$ cat config.mk
export PLATFORM = ihp-sg13g2
export DESIGN_NAME = beep_arbiter
export DESIGN_NICKNAME = d
export VERILOG_FILES = /design/src/rtl/beep_arbiter.sv
export SDC_FILE = /design/constraint.sdc
export NUM_CORES = 1
export LEC_CHECK = 0
export BUFFER_PORTS_ARGS = -buffer_cell sg13g2_buf_2
export CAP_MARGIN = 0
export CORE_ASPECT_RATIO = 2
export CORE_MARGIN = 25
export CORE_UTILIZATION = 59
export CTS_CLUSTER_SIZE = 7
export DETAILED_ROUTE_END_ITERATION = 10
export PLACE_DENSITY = 0.83
export SLEW_MARGIN = 20
export SYNTH_ARGS = -nofsm -noshare
export SYNTH_HDL_FRONTEND = slang
export SYNTH_SLANG_ARGS = --single-unit
$ cat constraint.sdc
create_clock -name clk -period 1.4 [get_ports clk]
set_input_delay 0.07 -clock clk [delete_from_list [all_inputs] [get_ports clk]]
set_output_delay 0.07 -clock clk [all_outputs]
set_load 0.05 [all_outputs]
$ cat src/rtl/beep_arbiter.sv
// Buzzer arbiter: shares one buzzer between background music and four
// one-shot sound effects. Latches effect requests, grants one effect at a
// time by fixed priority (bit 3 highest), times each effect, inserts a
// silent gap between effects and enables music only when idle.
module beep_arbiter #(
  parameter int unsigned TICK_CYCLES = 100000,
  parameter int unsigned DUR0        = 120,
  parameter int unsigned DUR1        = 200,
  parameter int unsigned DUR2        = 300,
  parameter int unsigned DUR3        = 1000,
  parameter int unsigned GAP_TICKS   = 20,
  parameter logic [1:0]  BGM_MODE    = 2'b00
) (
  input  logic       clk,
  input  logic       rst,
  input  logic [1:0] gamemode,
  input  logic       mute,
  input  logic [3:0] sfx_req,
  input  logic [3:0] sfx_beep,
  input  logic       bgm_beep,
  output logic [3:0] sfx_grant,
  output logic       bgm_en,
  output logic       busy,
  output logic       beep
);

  localparam int unsigned TW = (TICK_CYCLES > 1) ? $clog2(TICK_CYCLES) : 1;
  localparam int unsigned DW = 16;

  localparam logic [TW-1:0] TICK_LAST = TW'(TICK_CYCLES - 1);

  // Last duration-counter value of each phase; zero durations act as one tick.
  localparam logic [DW-1:0] DUR_LAST0 = DW'((DUR0 == 0) ? 0 : DUR0 - 1);
  localparam logic [DW-1:0] DUR_LAST1 = DW'((DUR1 == 0) ? 0 : DUR1 - 1);
  localparam logic [DW-1:0] DUR_LAST2 = DW'((DUR2 == 0) ? 0 : DUR2 - 1);
  localparam logic [DW-1:0] DUR_LAST3 = DW'((DUR3 == 0) ? 0 : DUR3 - 1);
  localparam logic [DW-1:0] GAP_LAST  = DW'((GAP_TICKS == 0) ? 0 : GAP_TICKS - 1);
  localparam logic          HAS_GAP   = (GAP_TICKS != 0);

  typedef enum logic [1:0] {
    IDLE = 2'd0,
    PLAY = 2'd1,
    GAP  = 2'd2
  } state_t;

  state_t          state, state_nxt;
  logic [3:0]      pending, pending_nxt;
  logic [1:0]      cur, cur_nxt;
  logic [TW-1:0]   tick_cnt, tick_nxt;
  logic [DW-1:0]   dur_cnt, dur_nxt;
  logic [3:0]      grant_nxt;
  logic            bgm_nxt;
  logic            busy_nxt;
  logic            beep_nxt;

  logic [3:0]      req_all;
  logic            req_any;
  logic [1:0]      sel;
  logic [3:0]      clear;
  logic [DW-1:0]   dur_last;
  logic            tick_wrap;

  // Next-state, counters, request bookkeeping and registered-output values
  always_comb begin
    req_all   = pending | sfx_req;
    req_any   = (req_all != 4'b0000);
    sel       = 2'd0;
    if (req_all[3])      sel = 2'd3;
    else if (req_all[2]) sel = 2'd2;
    else if (req_all[1]) sel = 2'd1;
    else                 sel = 2'd0;

    case (cur)
      2'd0:    dur_last = DUR_LAST0;
      2'd1:    dur_last = DUR_LAST1;
      2'd2:    dur_last = DUR_LAST2;
      default: dur_last = DUR_LAST3;
    endcase

    tick_wrap = (tick_cnt == TICK_LAST);

    state_nxt = state;
    cur_nxt   = cur;
    tick_nxt  = tick_wrap ? '0 : tick_cnt + TW'(1);
    dur_nxt   = tick_wrap ? dur_cnt + DW'(1) : dur_cnt;
    clear     = 4'b0000;

    case (state)
      IDLE: begin
        tick_nxt = '0;
        dur_nxt  = '0;
        if (req_any) begin
          state_nxt = PLAY;
          cur_nxt   = sel;
          clear     = 4'b0001 << sel;
        end
      end
      PLAY: begin
        if (req_any && (sel > cur)) begin
          // Higher-priority effect takes over immediately; old one is dropped
          cur_nxt  = sel;
          clear    = 4'b0001 << sel;
          tick_nxt = '0;
          dur_nxt  = '0;
        end else if (tick_wrap && (dur_cnt == dur_last)) begin
          state_nxt = HAS_GAP ? GAP : IDLE;
          tick_nxt  = '0;
          dur_nxt   = '0;
        end
      end
      GAP: begin
        if (tick_wrap && (dur_cnt == GAP_LAST)) begin
          state_nxt = IDLE;
          tick_nxt  = '0;
          dur_nxt   = '0;
        end
      end
      default: begin
        state_nxt = IDLE;
        tick_nxt  = '0;
        dur_nxt   = '0;
      end
    endcase

    pending_nxt = req_all & ~clear;
    grant_nxt   = (state_nxt == PLAY) ? (4'b0001 << cur_nxt) : 4'b0000;
    busy_nxt    = (state_nxt != IDLE);
    bgm_nxt     = (state == IDLE) && (gamemode == BGM_MODE) && !req_any;

    if (mute)               beep_nxt = 1'b0;
    else if (state == PLAY) beep_nxt = sfx_beep[cur];
    else if (bgm_en)        beep_nxt = bgm_beep;
    else                    beep_nxt = 1'b0;
  end

  // State and output registers
  always_ff @(posedge clk or posedge rst) begin
    if (rst) begin
      state     <= IDLE;
      pending   <= 4'b0000;
      cur       <= 2'd0;
      tick_cnt  <= '0;
      dur_cnt   <= '0;
      sfx_grant <= 4'b0000;
      bgm_en    <= 1'b0;
      busy      <= 1'b0;
      beep      <= 1'b0;
    end else begin
      state     <= state_nxt;
      pending   <= pending_nxt;
      cur       <= cur_nxt;
      tick_cnt  <= tick_nxt;
      dur_cnt   <= dur_nxt;
      sfx_grant <= grant_nxt;
      bgm_en    <= bgm_nxt;
      busy      <= busy_nxt;
      beep      <= beep_nxt;
    end
  end

endmodule

== After elaboration in Yosys (flattened, before gate mapping) ==
Index checks and enable logic that the tools add are counted.
Storage, ports and cells
  register bits: 48
  input port bits: 14
  output and inout port bits: 7
  logic and storage cells: 68
Operators by class
  add/subtract/negate cells: 2
  $lt $le $gt $ge: 2
  eq/ne operators: 8
  shift-type cells: 2
  mux-type cells: 31
  bitwise logic cells: 3
  reductions and logical operators: 11
Operators with widths (number)
  two-way mux 17 bit: 4
  two-way mux 16 bit: 4
  case mux 17 bit (2 select lines): 1
  case mux 16 bit (2 select lines): 1
  case mux 10 bit (3 select lines): 1
  adder 17 x 1 -> 17 bit (second input constant): 1
  == test 17 bit (second input constant): 1
  adder 16 x 1 -> 16 bit (second input constant): 1
  == test 16 bit: 1
  == test 16 x 5 -> 1 bit (second input constant): 1
  two-way mux 2 bit: 8
  two-way mux 4 bit: 3
  case mux 4 bit (2 select lines): 1
  << shifter 1 x 2 -> 4 bit (first input constant): 2
  == test 2 x 1 -> 1 bit (second input constant): 3
  zero test 2 bit: 3
  case mux 2 bit (3 select lines): 1
  logical AND 1 bit: 5
  two-way mux 1 bit: 5
  bitwise AND 4 bit: 1
  == test 2 bit (second input constant): 2
  inverter 4 bit: 1
  bitwise OR 4 bit: 1
  case mux 2 bit (2 select lines): 1
  other kinds (6): 6

== Logic depth before layout (Yosys ltp) ==
Gate-level depths: netlist of run 1.
  word-level depth: 10
  mapped depth: 7
  mapped depth without buffers: 6

== Worst setup path after synthesis of run 1 ==
OpenSTA, ideal clock, no wires.
  path kind: register -> register
  start: reg tick_cnt[1]
  end: reg dur_cnt[3]
  setup time: 0.129 ns
  arrival time: 1.080 ns
  required time: 1.271 ns
  slack: 0.190 ns
  stages on the path, launching flop included: 7
  path buffers: 1
  period minus slack after synthesis: 1.210 ns
  cell sequence: dfrbpq_1 and4_1 nand4_1 buf_4 or3_1 nor4_2 nor3_1
On the way
  longest elaborated chain between the ends: 5
  elaborated cells between the ends (all ways): 8
  those cells by class: eq/ne: 1; mux: 5; reduce/logical: 2
Ends and longest elaborated chain
  start: declaration: line 49  | logic [TW-1:0] tick_cnt, tick_nxt;
  start signal: assignment: line 152  | tick_cnt <= tick_nxt;
  == test 17 bit (*): line 80  | tick_wrap = (tick_cnt == TICK_LAST);
  two-way mux 16 bit / logical AND 1 bit (equally long branches): line 85, 105
  two-way mux 16 bit: line 105  | end else if (tick_wrap && (dur_cnt == dur_last)) begin
  two-way mux 16 bit: line 99  | if (req_any && (sel > cur)) begin
  case mux 16 bit (2 select lines) (*): line 88  | case (state)
  named net dur_nxt[3]: line 50  | logic [DW-1:0] dur_cnt, dur_nxt;
  end signal: assignment: line 153  | dur_cnt <= dur_nxt;
  end: declaration: line 50
The timed path passes the listed nets; every way through them passes the cells marked *.

== Worst setup path in the final report of run 1 ==
  start: reg cur[1]
  end: reg sfx_grant[3]
On the way
  longest elaborated chain between the ends: 9
  elaborated cells between the ends (all ways): 17
  those cells by class: order compare: 1; eq/ne: 4; shift: 1; mux: 8; reduce/logical: 3
Ends and longest elaborated chain
  start: declaration: line 48  | logic [1:0] cur, cur_nxt;
  start signal: assignment: line 151  | cur <= cur_nxt;
  == test 2 bit (tied with other cells): line 73  | case (cur)
  case mux 10 bit (3 select lines): line 73
  == test 16 bit: line 105
  logical AND 1 bit: line 105
  two-way mux 2 bit: line 105
  two-way mux 2 bit: line 99
  case mux 2 bit (3 select lines): line 88
  == test 2 x 1 -> 1 bit: line 126  | grant_nxt = (state_nxt == PLAY) ? (4'b0001 << cur_nxt) : 4'b0000;
  two-way mux 4 bit (*): line 126
  named net grant_nxt[3]: line 51  | logic [3:0] grant_nxt;
  end signal: assignment: line 154  | sfx_grant <= grant_nxt;
  end: declaration: line 21  | output logic [3:0] sfx_grant,
Marked as above.

==> results of run 1 <==
-- sequential cells by signal, indices dropped and copies added, names as in the netlist --
name,cells
pending,4
tick_cnt,17
bgm_en,1
busy,1
sfx_grant,4
state,2
beep,1
cur,2
dur_cnt,16
-- critical path: stages (launching register included) --
cell and delay (ps):
dfrbpq_1 270, nor2b_1 150, mux2_1 180, nand4_1 50, buf_1 130, nor4_2 70
buf_2 120, nor4_1 200
-- synth_stat cells, drive strengths merged, types with 2 or more instances --
library cell  number
nand3             20
o21ai              4
xor2              10
nand2b             7
nand2             12
a21o               4
or2                3
nor3              15
xnor2             21
a21oi             12
or4                3
or3                3
and3               2
a221oi             3
and2               8
and4               2
nor2b              6
nand4             10
buf               11
dfrbpq            48
inv                8
nor4              18
a22oi              2
nor2              43
-- through the flow --
stage | area (um^2) | utilization (%)
finish | 5350 | 70.8
floorplan | 4680 | -
detailed placement | 5060 | 67.0
global route | 5350 | 70.8
CTS | 5250 | 69.5
global placement | 5060 | 67.0
-- layout make-up --
cell class | instances | area share, %
Sequential cell | 48 | 44.0
Multi-Input combinational cell | 210 | 41.3
Timing Repair Buffer | 70 | 11.4
Clock buffer | 9 | 2.44
Inverter | 8 | 0.814
-- kinds of logic (layout without fill, tap and decap cells) --
kind of cell / count (synthesis) / after routing / share of synthesized area [%]
and+or+nand+nor: 152 / 152 / 29.9
AOI/OAI and AO/OA: 25 / 25 / 5.58
muxes: 2 / 2 / 1.20
xor gates and xnor gates: 31 / 31 / 9.62
DFF: 48 / 48 / 50.3
buffers and inverters: 19 / 87 / 3.45
-- power groups by stage --
stage	sequential (uW)	clock, uW	combinational (uW)
2_1_floorplan	2000	0	104
3_3_place_gp	1980	0	197
3_5_place_dp	1980	0	203
4_1_cts	1950	525	210
5_1_grt	1960	584	241
6_report	1960	511	212
-- timing repair --
item                       in CTS  in global routing
hold buffers                    3                  0
hold endpoints to repair        2                  0
pin swaps                       1                  6
setup buffers                   1                  6
setup endpoints to repair      10                 26
resized for setup               0                  9
-- worst max-delay path by stage --
stage,endpoint,slack [ps],depth (start not counted)
3_3_place_gp,dur_cnt[3],10,8
6_report,sfx_grant[3],70,7
2_1_floorplan,dur_cnt[3],190,6
5_1_grt,dur_cnt[15],-30,8
3_5_place_dp,dur_cnt[3],-30,8
4_1_cts,dur_cnt[3],10,8
-- routing by layer --
layer | track usage, % | wire length (um) | vias up
Metal4 | 0.544 | 684 | 2
Metal3 | 7.22 | 2680 | 107
Metal5 | 0 | 7 | -
Metal2 | 19.4 | 5260 | 1023
Metal1 | - | - | 1151
==> impl_metrics.toml, run 1 <==
[logic_synthesis]
synth_top_area_share_pct = 50.3
synth.avg_cell_area_um2 = 16.9
syn_inst = 277
ys.flop_type = "dfrbpq_1"
ys_ff_latch = 48
synth-warning-count = 1
ys_types = 30
seq_area_frac_synth_pct = 50.3
synth.net_count = 291
synth_top_area_cell = "dfrbpq_1"
synth_area_leaders = "dfrbpq_1 50%, nor2_1 6.7%, xnor2_1 6.5%"
syn_area_um2 = 4680

[hold_path]
hold_end = "beep"
hold_depth = 3
worstHoldStart = "bgm_beep"
min_path_type = "in2reg"

[sta]
max_freq_ghz = 0.752
hold_ws_ps = 66.2
fin_crit_ps = 1330
fin_tns_setup_ps = 0
fin_crit_sh_pct = 94.9
fin_skew_ps = 4.49
finalWorstSetupSlack_ps = 71.1
drv_fanout = 0
rsz0062_at_grt = "yes"
setup_violations = 0
drv_slew = 0
hold_viol = 0
max_slew.worst_pin.slew_ps = 286
slew_headroom_pct = 88.6

[clock_tree]
cts_tree = "done"
numClockSinks = 48
clkTransAtPathRegs_ps = 40
clock_tree.buffer_depth = 2
htree_num_levels = 3
cts-root-buf = "buf_4"
cts_buffers = 9
clock_latency_ps = 230

[finish]
syn_to_final_growth_pct = 14.3
final_common_cell = "dfrbpq_1"
multi_input_comb_area_um2 = 2210
layout-drive-gt1-share_pct = 14.2
seqCellArea_um2 = 2350
n_antenna_cell = 0
final_nets = 361
layout_common_cells = "48 x dfrbpq_1, 43 x nor2_1, 34 x buf_1"
n_fill_cell = 361
final_cells = 345

[die]
fp.dieArea_um2 = 19900
n_tap_cell = 0
chipWidth_um = 113
core_um2 = 7550
die_y_um = 176
num_rows = 32
initial_utilization_pct = 62.0
io_pins = 21

[power_and_ir_drop]
p_clk_share_pct = 19.1
p_leak_uw = 0.161
vdd_drop_max_mv = 5.02
p_int_uw = 2250
seq_power_share_pct = 73.0
pwr-share-comb_pct = 7.9
sw_frac_of_total_pct = 16.0
p_switching_uw = 427
total_power_uw = 2680
p_per_area_nw_per_um2 = 501

[worst_setup_path]
critical_path_class = "reg2reg"
worstPathMaxFanout = 7
cp.arrival_ps = 1390
cp-end-kind = "flip-flop"
critPathLaunchType = "flip-flop"
critPathLaunch = "cur[1]"
cp_data_required_time_ps = 1460
timing.rr.start = "cur[1]"
r2r-end = "sfx_grant[3]"
ff2ff_path_depth = 7
r2r_slack_ps = 70

[outcome]
status = "finished, final reports clean"

[job]
maxCapViolCount = 0

[placement]
routabilityCongestion = 0.497
hpwl_um = 6780
dp_slack_ps = -34.8
port-buffer-count = 20
dp.cells = 326

[global_routing]
grt_overflow_total = 0
grt_antenna_before_repair = 0
grt_pass1_wl_um = 13800
grt_max_degree = 9
track_usage_pct = 6.43
grt_pass1_vias = 2118

[drt]
first_iter_violations = 207
wl_per_cell_um = 25.0
vias = 2283
drtPass1Iterations = 4
drc = 0
wl_um = 8630
detail-route-antenna-nets = 0
viasPerCell = 6.62
Power figures use the tool's default switching activity.
==> run 2, diff against run 1 <==
--- a/config.mk
+++ b/config.mk
@@ -9,10 +9,11 @@
 export CAP_MARGIN = 0
 export CORE_ASPECT_RATIO = 2
 export CORE_MARGIN = 25
-export CORE_UTILIZATION = 59
+export CORE_UTILIZATION = 60
+export CTS_BUF_LIST = sg13g2_buf_8
 export CTS_CLUSTER_SIZE = 7
 export DETAILED_ROUTE_END_ITERATION = 10
-export PLACE_DENSITY = 0.83
+export PLACE_DENSITY = 0.84
 export SLEW_MARGIN = 20
 export SYNTH_ARGS = -nofsm -noshare
 export SYNTH_HDL_FRONTEND = slang
==> constraint.sdc (replaced) <==
create_clock -name clk -period 1.3 [get_ports clk]
set_input_delay 0.065 -clock clk [delete_from_list [all_inputs] [get_ports clk]]
set_output_delay 0.065 -clock clk [all_outputs]
set_load 0.05 [all_outputs]
==> impl_metrics.toml, run 2 (synthesized netlist as in run 1, its figures left out) <==
[clock_tree]
clock_tree.buffer_depth = 2
htree_num_levels = 3
clock_latency_ps = 170
cts-root-buf = "buf_8"
cts_tree = "done"
numClockSinks = 48
cts_buffers = 9
clkTransAtPathRegs_ps = 30

[placement]
hpwl_um = 7130
routabilityCongestion = 0.495
dp_slack_ps = -66.2
port-buffer-count = 20

[global_routing]
grt_overflow_total = 0
grt_pass1_vias = 2176
track_usage_pct = 6.59
grt_antenna_before_repair = 0
grt_max_degree = 9
grt_pass1_wl_um = 14100

[worst_setup_path]
r2r-end = "sfx_grant[3]"
r2r_slack_ps = 40
cp.arrival_ps = 1310
timing.rr.start = "dur_cnt[10]"
crit_top_cell = "nor4_1"
cpPeakStageDelay_ps = 210
critical_path_class = "reg2reg"
critPathLaunchType = "flip-flop"
ff2ff_path_depth = 7
critical-path-top-delay-family = "simple AND/OR/NAND/NOR gates"
path_buf_inv = 2
crit_path_top_delay_cell = "nor4_1"
worstPathCellList = "nor4_1, nand3_1, or3_1, buf_1, nor4_2, buf_2, nor4_1"
worstPathMaxFanout = 5
cp_data_required_time_ps = 1350
cp-end-kind = "flip-flop"

[die]
num_rows = 32
core_um2 = 7490
initial_utilization_pct = 62.5
die_y_um = 175
chipWidth_um = 112
io_pins = 21
fp.dieArea_um2 = 19700
n_tap_cell = 0

[drt]
vias = 2321
drtPass1Iterations = 4
detail-route-antenna-nets = 0
viasPerCell = 6.50
drc = 0
wl_um = 8990
first_iter_violations = 237
wl_per_cell_um = 25.2

[hold_path]
hold_end = "bgm_en"
hold_depth = 2
worstHoldStart = "gamemode[0]"
min_path_type = "in2reg"

[finish]
syn_to_final_growth_pct = 20.0
final_nets = 373
n_antenna_cell = 0
layout_common_cells = "47 x dfrbpq_1, 42 x nor2_1, 39 x buf_1"
post-route-util_pct = 75.0
largestRegisters = "tick_cnt x17, dur_cnt x16"
layout-drive-gt1-share_pct = 18.8
regMostFlops = "tick_cnt"
largest_reg_flops = 17
final_common_cell = "dfrbpq_1"

[power_and_ir_drop]
p_per_area_nw_per_um2 = 572
p_leak_uw = 0.151
vdd_drop_max_mv = 4.97

[sta]
finalWorstSetupSlack_ps = 36.1
slew_headroom_pct = 89.5
fin_crit_sh_pct = 97.2
drv_slew = 0
hold_viol = 0
max_freq_ghz = 0.791
fin_skew_ps = 3.00
fin_crit_ps = 1260
setup_violations = 0
drv_fanout = 0
rsz0062_at_grt = "yes"
max_slew.worst_pin.slew_ps = 264

[outcome]
status = "finished, final reports clean"

[job]
maxCapViolCount = 0
## run 2: changes by cell type in the layout (fill, tap and decap cells not counted), moves of 3 or more
| cell | before | now |
|---|---|---|
| nor4_1 | 13 | 10 |
| buf_1 | 34 | 39 |
| nor4_2 | 5 | 8 |
| buf_8 | 0 | 11 |
| buf_2 | 30 | 34 |
| buf_4 | 12 | 6 |
## run 2: final cells by class
| cell class | count | area, um^2 |
|---|---|---|
| inverters | 8 | 43.5 |
| multi-input cells | 210 | 2260 |
| flip-flops and latches | 48 | 2350 |
| clock buffers | 9 | 212 |
| repair buffers | 82 | 742 |
| fillers | 330 | 1880 |
## run 2: stage by stage
stage                     TNS, ps  hold slack (ps)  instance area, um^2  total power (uW)  std cells
after floorplan                 0              118                 4680              2260        277
final                           0             30.2                 5610              3210        357
after global placement          0              192                 5200              2360        338
after global routing         -349             13.7                 5610              3310        357
after CTS                       0             21.0                 5450              3220        349
after detailed placement     -348              177                 5200              2370        338
## run 2: metal layers
metal   GRT usage, %  routed length, um  vias to the layer above
Metal1             -                  -                     1177
Metal5             0                  0                        -
Metal2          20.8               5510                     1055
Metal4         0.285                723                        0
Metal3          6.87               2750                       89
## run 2: power by group
group | internal, uW | switching [uW]
combinational | 112 | 147
clock | 508 | 339
sequential | 2080 | 27.0
## run 2: worst max-delay path by stage
stage | startpoint | cells past startpoint | endpoint | slack (ps)
after floorplan | tick_cnt[1] | 6 | dur_cnt[3] | 90
after global placement | tick_cnt[3] | 7 | dur_cnt[10] | 30
after detailed placement | tick_cnt[8] | 7 | dur_cnt[10] | -70
after CTS | tick_cnt[8] | 8 | dur_cnt[15] | 3
after global routing | tick_cnt[2] | 7 | sfx_grant[3] | -50
final | dur_cnt[10] | 7 | sfx_grant[3] | 40
## run 2: repair_timing
| action | CTS | global route |
|---|---|---|
| resized for setup | 2 | 17 |
| hold buffers | 1 | 0 |
| pin swaps | 2 | 14 |
| endpoints found under the setup margin | 16 | 25 |
| setup buffers | 1 | 8 |
| hold endpoints to repair | 1 | 0 |
==> run 3, diff against run 2 <==
--- a/config.mk
+++ b/config.mk
@@ -13,7 +13,7 @@
 export CTS_BUF_LIST = sg13g2_buf_8
 export CTS_CLUSTER_SIZE = 7
 export DETAILED_ROUTE_END_ITERATION = 10
-export PLACE_DENSITY = 0.84
+export PLACE_DENSITY = 0.79
 export SLEW_MARGIN = 20
 export SYNTH_ARGS = -nofsm -noshare
 export SYNTH_HDL_FRONTEND = slang
==> impl_metrics.toml, run 3 (synthesized netlist as in run 1, its figures left out) <==
[clock_tree]
cts_tree = "done"
htree_num_levels = 3
clkTransAtPathRegs_ps = 30
cts-root-buf = "buf_8"
numClockSinks = 48
cts_buffers = 9
clock_tree.buffer_depth = 2
clock_latency_ps = 170

[worst_setup_path]
cp.arrival_ps = 1380
cp-end-kind = "flip-flop"
worstPathMaxFanout = 6
critPathLaunchType = "flip-flop"
critical_path_class = "reg2reg"
cp_data_required_time_ps = 1350

[drt]
detail-route-antenna-nets = 0
vias = 2371
wl_per_cell_um = 27.0
wl_um = 9580
viasPerCell = 6.70
drc = 0
drtPass1Iterations = 4
first_iter_violations = 185

[job]
maxCapViolCount = 0

[finish]
syn_to_final_growth_pct = 22.7
layout_common_cells = "45 x dfrbpq_1, 40 x nor2_1, 35 x buf_2"
fin_area_um2 = 5740
largest_reg_flops = 17
regMostFlops = "tick_cnt"
final_nets = 370
final_common_cell = "dfrbpq_1"
n_antenna_cell = 0
post-route-util_pct = 76.6
layout-drive-gt1-share_pct = 23.7
largestRegisters = "tick_cnt x17, dur_cnt x16"

[placement]
routabilityCongestion = 0.496
port-buffer-count = 20
placed_area_um2 = 5150
hpwl_um = 7130

[sta]
fin_skew_ps = 4.44
finalWorstSetupSlack_ps = -29.5
slew_headroom_pct = 86.4
setup_violations = 4
fin_crit_ps = 1330
max_slew.worst_pin.slew_ps = 341
drv_fanout = 0
fin_tns_setup_ps = -47.7
hold_viol = 0
rsz0062_at_grt = "yes"
fin_crit_sh_pct = 102
max_freq_ghz = 0.752
drv_slew = 0

[outcome]
status = "finished, violations left"
violations = "setup timing"

[die]
chipWidth_um = 112
fp.dieArea_um2 = 19700
io_pins = 21
n_tap_cell = 0
core_um2 = 7490
die_y_um = 175
initial_utilization_pct = 62.5
num_rows = 32

[global_routing]
grt_pass1_wl_um = 14400
grt_overflow_total = 0
grt_pass1_vias = 2196
grt_antenna_before_repair = 0
grt_max_degree = 9
track_usage_pct = 6.68

[power_and_ir_drop]
vdd_drop_max_mv = 6.26
p_per_area_nw_per_um2 = 562
p_leak_uw = 0.143

[hold_path]
min_path_type = "in2reg"
## run 3: area by class of cell
class                      instances  area (um^2)
multi-input combinational        210         2360
sequential                        48         2360
timing repair buffer              79          762
inverter                           8         43.5
fill                             319         1750
clock buffer                       9          212
## run 3: worst paths after layout
path / start / endpoint / slack, ps / cells past startpoint
setup / recovery: tick_cnt[3] / dur_cnt[15] / -30 / 8
hold / removal: gamemode[0] / bgm_en / 30 / 2
setup reg to reg: tick_cnt[3] / dur_cnt[15] / -30 / 8
hold reg to reg: bgm_en / beep / 330 / 2
max in group asynchronous: rst / dur_cnt[2] / 710 / 4
min in group asynchronous: rst / dur_cnt[13] / 280 / 2
## run 3: metrics by stage
step | power [uW] | setup slack (ps) | hold WS [ps] | instances
after CTS | 3230 | 3.29 | 12.1 | 347
after global routing | 3330 | -111 | 4.99 | 354
after global placement | 2360 | 35.4 | 201 | 335
after floorplan | 2260 | 90.1 | 118 | 277
after detailed placement | 2370 | -55.6 | 204 | 335
final | 3220 | -29.5 | 28.1 | 354
## run 3: report_power, final
group          internal [uW]  total [uW]  switching [uW]
Clock                    509         859             351
Sequential              2080        2110            28.1
Combinational            109         257             148
Total                   2700        3220             526
## run 3: worst max-delay path, cell delays in order, from the launching register on
cell      delay (ps)
dfrbpq_1         180
and4_1           190
nand4_1          130
buf_2            130
buf_4            100
nor4_2           150
buf_2            130
a221oi_1         100
nand2b_1         110
## run 3: what timing repair did
| action | in CTS | in global routing |
|---|---|---|
| gates resized for setup | 3 | 40 |
| pin swaps | 3 | 12 |
| setup buffers | 3 | 7 |
| endpoints found under the setup margin | 16 | 33 |
| cloned | 0 | 0 |
| hold buffers | 0 | 0 |
## run 3: per-layer routing
metal	wire (um)	GRT usage, %	share of wire (%)	vias up
Metal5	0	0	0	-
Metal4	747	0	7.8	0
Metal3	2890	7.53	30	122
Metal2	5940	20.7	62	1078
Metal1	-	-	-	1171
